--- src/rtl/reorder_buffer_pkg.sv ---
// Shared constants, entry-type encodings and the per-entry record for the
// reorder buffer.
package rob_pkg;

    localparam int TAG_W     = 4;
    localparam int ROB_DEPTH = 1 << TAG_W;

    typedef enum logic [1:0] {
        ROB_NORMAL = 2'd0,
        ROB_SIMPLE = 2'd1,
        ROB_BRANCH = 2'd2,
        ROB_STORE  = 2'd3
    } rob_type_e;

    typedef struct packed {
        logic      busy;
        logic      ready;
        rob_type_e typ;
        logic [4:0]  dest;
        logic [31:0] value;
        logic      pred_taken;
        logic      act_taken;
    } rob_entry_t;

endpackage

--- src/rtl/reorder_buffer_if.sv ---
// Dispatch, writeback and retirement signals of the reorder buffer.
// No back-pressure handshake: dispatch watches rob_full; every pulse output is valid for one cycle.
interface reorder_buffer_if;
    import rob_pkg::*;

    logic              alloc_valid;
    logic [1:0]        alloc_type;
    logic [4:0]        alloc_dest;
    logic              alloc_pred_taken;
    logic [TAG_W-1:0]  alloc_tag;
    logic              rob_full;

    logic              simple_ins_commit;
    logic [TAG_W-1:0]  simple_ins_rename;
    logic [31:0]       simple_ins_value;

    logic              cdb_valid;
    logic [TAG_W-1:0]  cdb_tag;
    logic [31:0]       cdb_value;
    logic              cdb_branch_taken;

    logic              register_update_flag;
    logic [4:0]        register_commit_dest;
    logic [31:0]       register_commit_value;
    logic [TAG_W-1:0]  rename_of_commit_ins;
    logic              store_commit;
    logic [TAG_W-1:0]  store_commit_tag;
    logic              rob_flush;
    logic [31:0]       rob_flush_pc;

    modport master (
        output alloc_valid, alloc_type, alloc_dest, alloc_pred_taken,
        output simple_ins_commit, simple_ins_rename, simple_ins_value,
        output cdb_valid, cdb_tag, cdb_value, cdb_branch_taken,
        input  alloc_tag, rob_full,
        input  register_update_flag, register_commit_dest, register_commit_value,
        input  rename_of_commit_ins, store_commit, store_commit_tag, rob_flush, rob_flush_pc
    );

    modport slave (
        input  alloc_valid, alloc_type, alloc_dest, alloc_pred_taken,
        input  simple_ins_commit, simple_ins_rename, simple_ins_value,
        input  cdb_valid, cdb_tag, cdb_value, cdb_branch_taken,
        output alloc_tag, rob_full,
        output register_update_flag, register_commit_dest, register_commit_value,
        output rename_of_commit_ins, store_commit, store_commit_tag, rob_flush, rob_flush_pc
    );

endinterface

--- src/rtl/reorder_buffer_ptr_ctrl.sv ---
// Head/tail/count bookkeeping for the circular reorder buffer.
// alloc_i and retire_i are already qualified by the caller; flush_i wins over both.
module rob_ptr_ctrl
    import rob_pkg::*;
(
    input  logic             clk,
    input  logic             rst,
    input  logic             alloc_i,
    input  logic             retire_i,
    input  logic             flush_i,
    output logic [TAG_W-1:0] head_o,
    output logic [TAG_W-1:0] tail_o,
    output logic [TAG_W:0]   count_o,
    output logic             full_o,
    output logic             empty_o
);

    logic [TAG_W-1:0] head_q, head_d, tail_q, tail_d;
    logic [TAG_W:0]   count_q, count_d;

    always_comb begin
        head_d  = head_q;
        tail_d  = tail_q;
        count_d = count_q;
        if (flush_i) begin
            head_d  = '0;
            tail_d  = '0;
            count_d = '0;
        end else begin
            // Pointers wrap naturally at TAG_W bits.
            if (alloc_i)  tail_d = tail_q + TAG_W'(1);
            if (retire_i) head_d = head_q + TAG_W'(1);
            count_d = count_q + (TAG_W+1)'(alloc_i) - (TAG_W+1)'(retire_i);
        end
    end

    always_ff @(posedge clk or negedge rst) begin
        if (!rst) begin
            head_q  <= '0;
            tail_q  <= '0;
            count_q <= '0;
        end else begin
            head_q  <= head_d;
            tail_q  <= tail_d;
            count_q <= count_d;
        end
    end

    assign head_o  = head_q;
    assign tail_o  = tail_q;
    assign count_o = count_q;
    assign full_o  = (count_q == (TAG_W+1)'(ROB_DEPTH));
    assign empty_o = (count_q == '0);

endmodule

--- src/rtl/reorder_buffer.sv ---
// In-order retirement queue: allocates rename tags, collects CDB/simple-path
// results and retires one entry per cycle into registered commit outputs.
module reorder_buffer
    import rob_pkg::*;
(
    input  logic               clk,
    input  logic               rst,
    input  logic               rdy,
    reorder_buffer_if.slave    bus
);

    logic [TAG_W-1:0] head, tail;
    logic [TAG_W:0]   count;
    logic             full, empty;
    logic             retire, mispredict, flush, alloc_go;

    rob_entry_t entries_q [ROB_DEPTH];
    rob_entry_t entries_d [ROB_DEPTH];
    rob_entry_t head_ent;

    logic              upd_q, st_q, flush_q;
    logic [4:0]        dest_q;
    logic [31:0]       value_q, flush_pc_q;
    logic [TAG_W-1:0]  ren_q, st_tag_q;

    rob_ptr_ctrl u_ptr (
        .clk      (clk),
        .rst      (rst),
        .alloc_i  (alloc_go),
        .retire_i (retire),
        .flush_i  (flush),
        .head_o   (head),
        .tail_o   (tail),
        .count_o  (count),
        .full_o   (full),
        .empty_o  (empty)
    );

    // Retire looks only at registered readiness, so a writeback retires one cycle later.
    assign head_ent   = entries_q[head];
    assign retire     = rdy && !empty && head_ent.busy && head_ent.ready;
    assign mispredict = (head_ent.typ == ROB_BRANCH) && (head_ent.act_taken != head_ent.pred_taken);
    assign flush      = retire && mispredict;
    assign alloc_go   = rdy && bus.alloc_valid && !full && !flush;

    always_comb begin
        for (int i = 0; i < ROB_DEPTH; i++) entries_d[i] = entries_q[i];
        if (rdy) begin
            if (bus.simple_ins_commit && entries_q[bus.simple_ins_rename].busy) begin
                entries_d[bus.simple_ins_rename].ready = 1'b1;
                entries_d[bus.simple_ins_rename].value = bus.simple_ins_value;
            end
            // Applied after the simple path so the CDB wins on a tag collision.
            if (bus.cdb_valid && entries_q[bus.cdb_tag].busy) begin
                entries_d[bus.cdb_tag].ready     = 1'b1;
                entries_d[bus.cdb_tag].value     = bus.cdb_value;
                entries_d[bus.cdb_tag].act_taken = bus.cdb_branch_taken;
            end
            if (retire) begin
                entries_d[head].busy  = 1'b0;
                entries_d[head].ready = 1'b0;
            end
            if (alloc_go) begin
                entries_d[tail].busy       = 1'b1;
                entries_d[tail].ready      = 1'b0;
                entries_d[tail].typ        = rob_type_e'(bus.alloc_type);
                entries_d[tail].dest       = bus.alloc_dest;
                entries_d[tail].pred_taken = bus.alloc_pred_taken;
                entries_d[tail].act_taken  = 1'b0;
            end
            if (flush) begin
                for (int i = 0; i < ROB_DEPTH; i++) begin
                    entries_d[i].busy  = 1'b0;
                    entries_d[i].ready = 1'b0;
                end
            end
        end
    end

    always_ff @(posedge clk or negedge rst) begin
        if (!rst) begin
            for (int i = 0; i < ROB_DEPTH; i++) entries_q[i] <= '0;
        end else begin
            for (int i = 0; i < ROB_DEPTH; i++) entries_q[i] <= entries_d[i];
        end
    end

    // Pulses clear every enabled cycle; data fields keep their last retired value.
    always_ff @(posedge clk or negedge rst) begin
        if (!rst) begin
            upd_q      <= 1'b0;
            dest_q     <= '0;
            value_q    <= '0;
            ren_q      <= '0;
            st_q       <= 1'b0;
            st_tag_q   <= '0;
            flush_q    <= 1'b0;
            flush_pc_q <= '0;
        end else if (rdy) begin
            upd_q   <= 1'b0;
            st_q    <= 1'b0;
            flush_q <= 1'b0;
            if (retire) begin
                case (head_ent.typ)
                    ROB_NORMAL, ROB_SIMPLE: begin
                        upd_q   <= 1'b1;
                        dest_q  <= head_ent.dest;
                        value_q <= head_ent.value;
                        ren_q   <= head;
                    end
                    ROB_STORE: begin
                        st_q     <= 1'b1;
                        st_tag_q <= head;
                    end
                    default: begin
                        if (mispredict) begin
                            flush_q    <= 1'b1;
                            flush_pc_q <= head_ent.value;
                        end
                    end
                endcase
            end
        end
    end

    assign bus.alloc_tag             = tail;
    assign bus.rob_full              = full;
    assign bus.register_update_flag  = upd_q;
    assign bus.register_commit_dest  = dest_q;
    assign bus.register_commit_value = value_q;
    assign bus.rename_of_commit_ins  = ren_q;
    assign bus.store_commit          = st_q;
    assign bus.store_commit_tag      = st_tag_q;
    assign bus.rob_flush             = flush_q;
    assign bus.rob_flush_pc          = flush_pc_q;

endmodule

--- src/flat_wrapper.sv ---
// flat-port wrapper written by rule: the top's interface ports become plain ports
module reorder_buffer_flat import rob_pkg::*;
  (clk, rst, rdy, bus_alloc_valid, bus_alloc_type, bus_alloc_dest, bus_alloc_pred_taken, bus_simple_ins_commit, bus_simple_ins_rename, bus_simple_ins_value, bus_cdb_valid, bus_cdb_tag, bus_cdb_value, bus_cdb_branch_taken, bus_alloc_tag, bus_rob_full, bus_register_update_flag, bus_register_commit_dest, bus_register_commit_value, bus_rename_of_commit_ins, bus_store_commit, bus_store_commit_tag, bus_rob_flush, bus_rob_flush_pc);
  reorder_buffer_if bus_i ();
  input  logic clk;
  input  logic rst;
  input  logic rdy;
  input wire logic [$bits(bus_i.alloc_valid)-1:0] bus_alloc_valid;
  input wire logic [$bits(bus_i.alloc_type)-1:0] bus_alloc_type;
  input wire logic [$bits(bus_i.alloc_dest)-1:0] bus_alloc_dest;
  input wire logic [$bits(bus_i.alloc_pred_taken)-1:0] bus_alloc_pred_taken;
  input wire logic [$bits(bus_i.simple_ins_commit)-1:0] bus_simple_ins_commit;
  input wire logic [$bits(bus_i.simple_ins_rename)-1:0] bus_simple_ins_rename;
  input wire logic [$bits(bus_i.simple_ins_value)-1:0] bus_simple_ins_value;
  input wire logic [$bits(bus_i.cdb_valid)-1:0] bus_cdb_valid;
  input wire logic [$bits(bus_i.cdb_tag)-1:0] bus_cdb_tag;
  input wire logic [$bits(bus_i.cdb_value)-1:0] bus_cdb_value;
  input wire logic [$bits(bus_i.cdb_branch_taken)-1:0] bus_cdb_branch_taken;
  output wire logic [$bits(bus_i.alloc_tag)-1:0] bus_alloc_tag;
  output wire logic [$bits(bus_i.rob_full)-1:0] bus_rob_full;
  output wire logic [$bits(bus_i.register_update_flag)-1:0] bus_register_update_flag;
  output wire logic [$bits(bus_i.register_commit_dest)-1:0] bus_register_commit_dest;
  output wire logic [$bits(bus_i.register_commit_value)-1:0] bus_register_commit_value;
  output wire logic [$bits(bus_i.rename_of_commit_ins)-1:0] bus_rename_of_commit_ins;
  output wire logic [$bits(bus_i.store_commit)-1:0] bus_store_commit;
  output wire logic [$bits(bus_i.store_commit_tag)-1:0] bus_store_commit_tag;
  output wire logic [$bits(bus_i.rob_flush)-1:0] bus_rob_flush;
  output wire logic [$bits(bus_i.rob_flush_pc)-1:0] bus_rob_flush_pc;
  assign bus_i.alloc_valid = bus_alloc_valid;
  assign bus_i.alloc_type = bus_alloc_type;
  assign bus_i.alloc_dest = bus_alloc_dest;
  assign bus_i.alloc_pred_taken = bus_alloc_pred_taken;
  assign bus_i.simple_ins_commit = bus_simple_ins_commit;
  assign bus_i.simple_ins_rename = bus_simple_ins_rename;
  assign bus_i.simple_ins_value = bus_simple_ins_value;
  assign bus_i.cdb_valid = bus_cdb_valid;
  assign bus_i.cdb_tag = bus_cdb_tag;
  assign bus_i.cdb_value = bus_cdb_value;
  assign bus_i.cdb_branch_taken = bus_cdb_branch_taken;
  assign bus_alloc_tag = bus_i.alloc_tag;
  assign bus_rob_full = bus_i.rob_full;
  assign bus_register_update_flag = bus_i.register_update_flag;
  assign bus_register_commit_dest = bus_i.register_commit_dest;
  assign bus_register_commit_value = bus_i.register_commit_value;
  assign bus_rename_of_commit_ins = bus_i.rename_of_commit_ins;
  assign bus_store_commit = bus_i.store_commit;
  assign bus_store_commit_tag = bus_i.store_commit_tag;
  assign bus_rob_flush = bus_i.rob_flush;
  assign bus_rob_flush_pc = bus_i.rob_flush_pc;
  reorder_buffer u_core (.clk(clk), .rst(rst), .rdy(rdy), .bus(bus_i));
endmodule
--- config.mk ---
export PLATFORM = ihp-sg13g2
export DESIGN_NAME = reorder_buffer_flat
export DESIGN_NICKNAME = d
export VERILOG_FILES = /design/src/rtl/reorder_buffer_pkg.sv /design/src/rtl/reorder_buffer_if.sv /design/src/rtl/reorder_buffer_ptr_ctrl.sv /design/src/rtl/reorder_buffer.sv /design/src/flat_wrapper.sv
export SDC_FILE = /design/constraint.sdc
export NUM_CORES = 2
export LEC_CHECK = 0
export ABC_AREA = 1
export BUFFER_PORTS_ARGS = -buffer_cell sg13g2_buf_4
export CAP_MARGIN = 20
export CELL_PAD_IN_SITES_DETAIL_PLACEMENT = 1
export CELL_PAD_IN_SITES_GLOBAL_PLACEMENT = 2
export CORE_MARGIN = 20
export CORE_UTILIZATION = 43
export DETAILED_ROUTE_END_ITERATION = 7
export PLACE_DENSITY_LB_ADDON = 0.12
export SLEW_MARGIN = 20
export SYNTH_ARGS = -nofsm -noshare
export SYNTH_HDL_FRONTEND = slang
export SYNTH_SLANG_ARGS = --single-unit
--- constraint.sdc ---
create_clock -name clk -period 3.5 [get_ports clk]
set_input_delay 0.175 -clock clk [delete_from_list [all_inputs] [get_ports clk]]
set_output_delay 0.175 -clock clk [all_outputs]
set_load 0.05 [all_outputs]
==> impl_metrics.json <==
{
  "dr_wl_metal3_um": 110500,
  "hp-class": "primary input to flip-flop",
  "path_max_fanout": 8,
  "hold_violations": 0,
  "clkTransAtPathRegs_ps": 30,
  "overflow": 0,
  "synthCells": 4998,
  "relSlewSlack_pct": 62.62,
  "core_um2": 174200,
  "critPathMaxStageDelay_ps": 730,
  "die_w_um": 459.6,
  "grt_pass1_wl_um": 334900,
  "route.detailed.drc": 0,
  "cp.arrival_ps": 3120,
  "vias": 39183,
  "powerDensity_nw_per_um2": 382.1,
  "place_congestion": 0.5052,
  "dp.cells": 5406,
  "synth-compound-area-share_pct": 21.70,
  "portBuffers": 171,
  "placement_rows": 110,
  "cts_setup_buffers": 0,
  "final_common_cell": "dfrbpq_1",
  "cts_root_buffer": "buf_16",
  "firstDrtPassIters": 5,
  "htree_levels": 4,
  "p_leak_nw": 5550,
  "critPathLaunchType": "flip-flop",
  "track_usage_pct": 13.99,
  "slew_viol_final": 0,
  "final_nets": 5667,
  "cts.sinks": 781,
  "cts_tree": "done",
  "fin_cells": 5593,
  "synth_comb_area_leader": "compound AO/OA/AOI/OAI gates",
  "totalWireLength_um": 232600,
  "start_util_pct": 43.44,
  "initialDrtViolationCount": 2233,
  "ir_worst_vdd_mv": 12.59,
  "max_freq_mhz": 346.9,
  "avgRoutedWirePerCell_um": 41.59,
  "seq_area_frac_synth_pct": 50.55,
  "end_kind": "flip-flop",
  "synth_area_um2": 75700,
  "cp_cell_sequence": "a22oi_1, a21oi_1, nor4_1, nor2b_1, nand2_2, nor2_1, o21ai_1, buf_4, buf_1, buf_1, o21ai_1",
  "layout_common_cells": "dfrbpq_1 (781), buf_1 (758), a21oi_1 (725)",
  "post-route-min-period_ps": 2883,
  "drv_fanout": 1,
  "area_delta_synth_final_pct": 12.91,
  "crit_family": "simple AND/OR/NAND/NOR gates",
  "synth.distinct_cells": 35,
  "grt_max_degree": 17,
  "cts_buffer_depth": 3,
  "rsz0062_at_grt": "no",
  "synth_xor_area_share_pct": 0.03836,
  "ys_ff_latch": 781,
  "clock_skew_ps": 8.567,
  "post-route-period-util_pct": 82.37,
  "final_core_util_pct": 49.05,
  "die_h_um": 459.6,
  "critical_path_buf_inv_count": 3,
  "dieArea_um2": 211200,
  "violations": "fanout limit",
  "synth.area.mux_share_pct": 1.750,
  "tns_ps": 0,
  "grt_antenna_before_repair": 0,
  "ios": 172,
  "setup_viol": 0,
  "status": "finished with violations",
  "clock_latency_ps": 370,
  "slowest_stage": "nor2_1",
  "cap_violations": 0,
  "hold_slack_ps": 81.32,
  "yosys.area_share.simple_pct": 16.96,
  "final_antenna_net_count": 0,
  "syn_area_per_cell_um2": 15.15,
  "num_tap_cells": 0,
  "diodes": 0,
  "wl_metal2_um": 115100,
  "cts_buffers": 115,
  "grt_pass1_vias": 40685,
  "synth_flop_cell": "dfrbpq_1",
  "crit_type": "flip-flop to flip-flop",
  "cp.required_ps": 3740,
  "via_per_inst": 7.006,
  "routed-wl-metal4_um": 6960,
  "ys_warn_count": 1,
  "synth_fp_nets": 5085,
  "dp.final_hpwl_um": 179600,
  "worst_pin_slew_ps": 937.3,
  "drive_above_1_share_pct": 7.295
}
## flip-flops by register name (all words and copies together), names as in the netlist, 4 cells and up
register,count
u_core.bus.store_commit_tag,4
u_core.bus.register_commit_value,32
u_core.bus.rename_of_commit_ins,4
u_core.u_ptr.tail_o,4
u_core.u_ptr.head_o,4
u_core.bus.rob_flush_pc,32
u_core.u_ptr.count_o,5
u_core.bus.register_commit_dest,5
u_core.entries_q,688
## cell usage after synthesis, types with 20 or more instances
library cell	instances	share of area, %
dfrbpq_1	781	51
a21oi_1	725	8.7
nand2_1	710	6.8
o21ai_1	674	8.1
nor2_1	382	3.7
buf_1	336	3.2
a22oi_1	326	4.7
nor3_1	242	2.9
inv_1	220	1.6
buf_2	118	1.4
nand3_1	117	1.4
buf_4	78	1.5
mux2_1	73	1.8
nand2b_1	42	0.50
or4_1	32	0.61
buf_8	26	0.81
nand2_2	20	0.29
## path summary, 6_finish.rpt
| kind | cells past startpoint | slack, ps | to | start |
|---|---|---|---|---|
| max | 11 | 620 | u_core.entries_q[613]$_DFFE_PN0P_ | u_core.entries_q[171]$_DFFE_PN0P_ |
| min | 3 | 80 | u_core.entries_q[554]$_DFFE_PN0P_ | bus_alloc_dest[4] |
| max reg2reg | 11 | 620 | u_core.entries_q[613]$_DFFE_PN0P_ | u_core.entries_q[171]$_DFFE_PN0P_ |
| max in group asynchronous | 6 | 2250 | u_core.bus.rob_flush_pc[14]$_DFFE_PN0P_ | rst |
| min in group asynchronous | 1 | 120 | u_core.u_ptr.tail_o[2]$_DFFE_PN0P_ | rst |
| min reg2reg | 2 | 290 | u_core.entries_q[682]$_DFFE_PN0P_ | u_core.entries_q[682]$_DFFE_PN0P_ |
## tightest hold or removal path: stages
cell and delay [ps]:
buf_4 60, inv_1 100, o21ai_1 80
## through the flow
step / setup WS [ps] / power [W] / instance area (um^2)
6_report: 617.0 / 0.03266 / 85470
3_3_place_gp: 488.7 / 0.02422 / 78660
3_5_place_dp: 421.0 / 0.02437 / 78660
5_1_grt: 403.6 / 0.03388 / 85470
2_1_floorplan: 1673 / 0.02173 / 75700
4_1_cts: 661.9 / 0.03261 / 85470
## where the power goes
group	switching [W]	internal (W)
registers	0.00129	0.0165
clock network	0.00287	0.00536
logic	0.00432	0.00233
total	0.00848	0.0242
## cell type report
cell class / instances / area (um^2)
clock buffers: 130 / 5875
fillers: 11735 / 88770
inverters: 241 / 1375
multi-input cells: 3414 / 30630
flip-flops and latches: 781 / 38260
repair buffers: 1027 / 9333
## routing by layer
layer   global-route usage (%)  share of wire, %  up-vias
Metal2                   32.22                49    19420
Metal3                   24.09                48      814
Metal5                       0             0.025        -
Metal4                  0.3858               3.0        6
Metal1                       -                 -    18943
## logic make-up after synthesis
family,Yosys count
AND/OR/NAND/NOR,1600
XOR/XNOR,2
multiplexers,73
AO/OA/AOI/OAI,1739
buffers and inverters,803
flip-flops,781
## repair_timing
action | CTS | global route
endpoints found under the hold margin | 149 | 0
resized for setup | 0 | 0
hold buffers | 57 | 0
No activity file was read; power rests on OpenSTA's default activity.
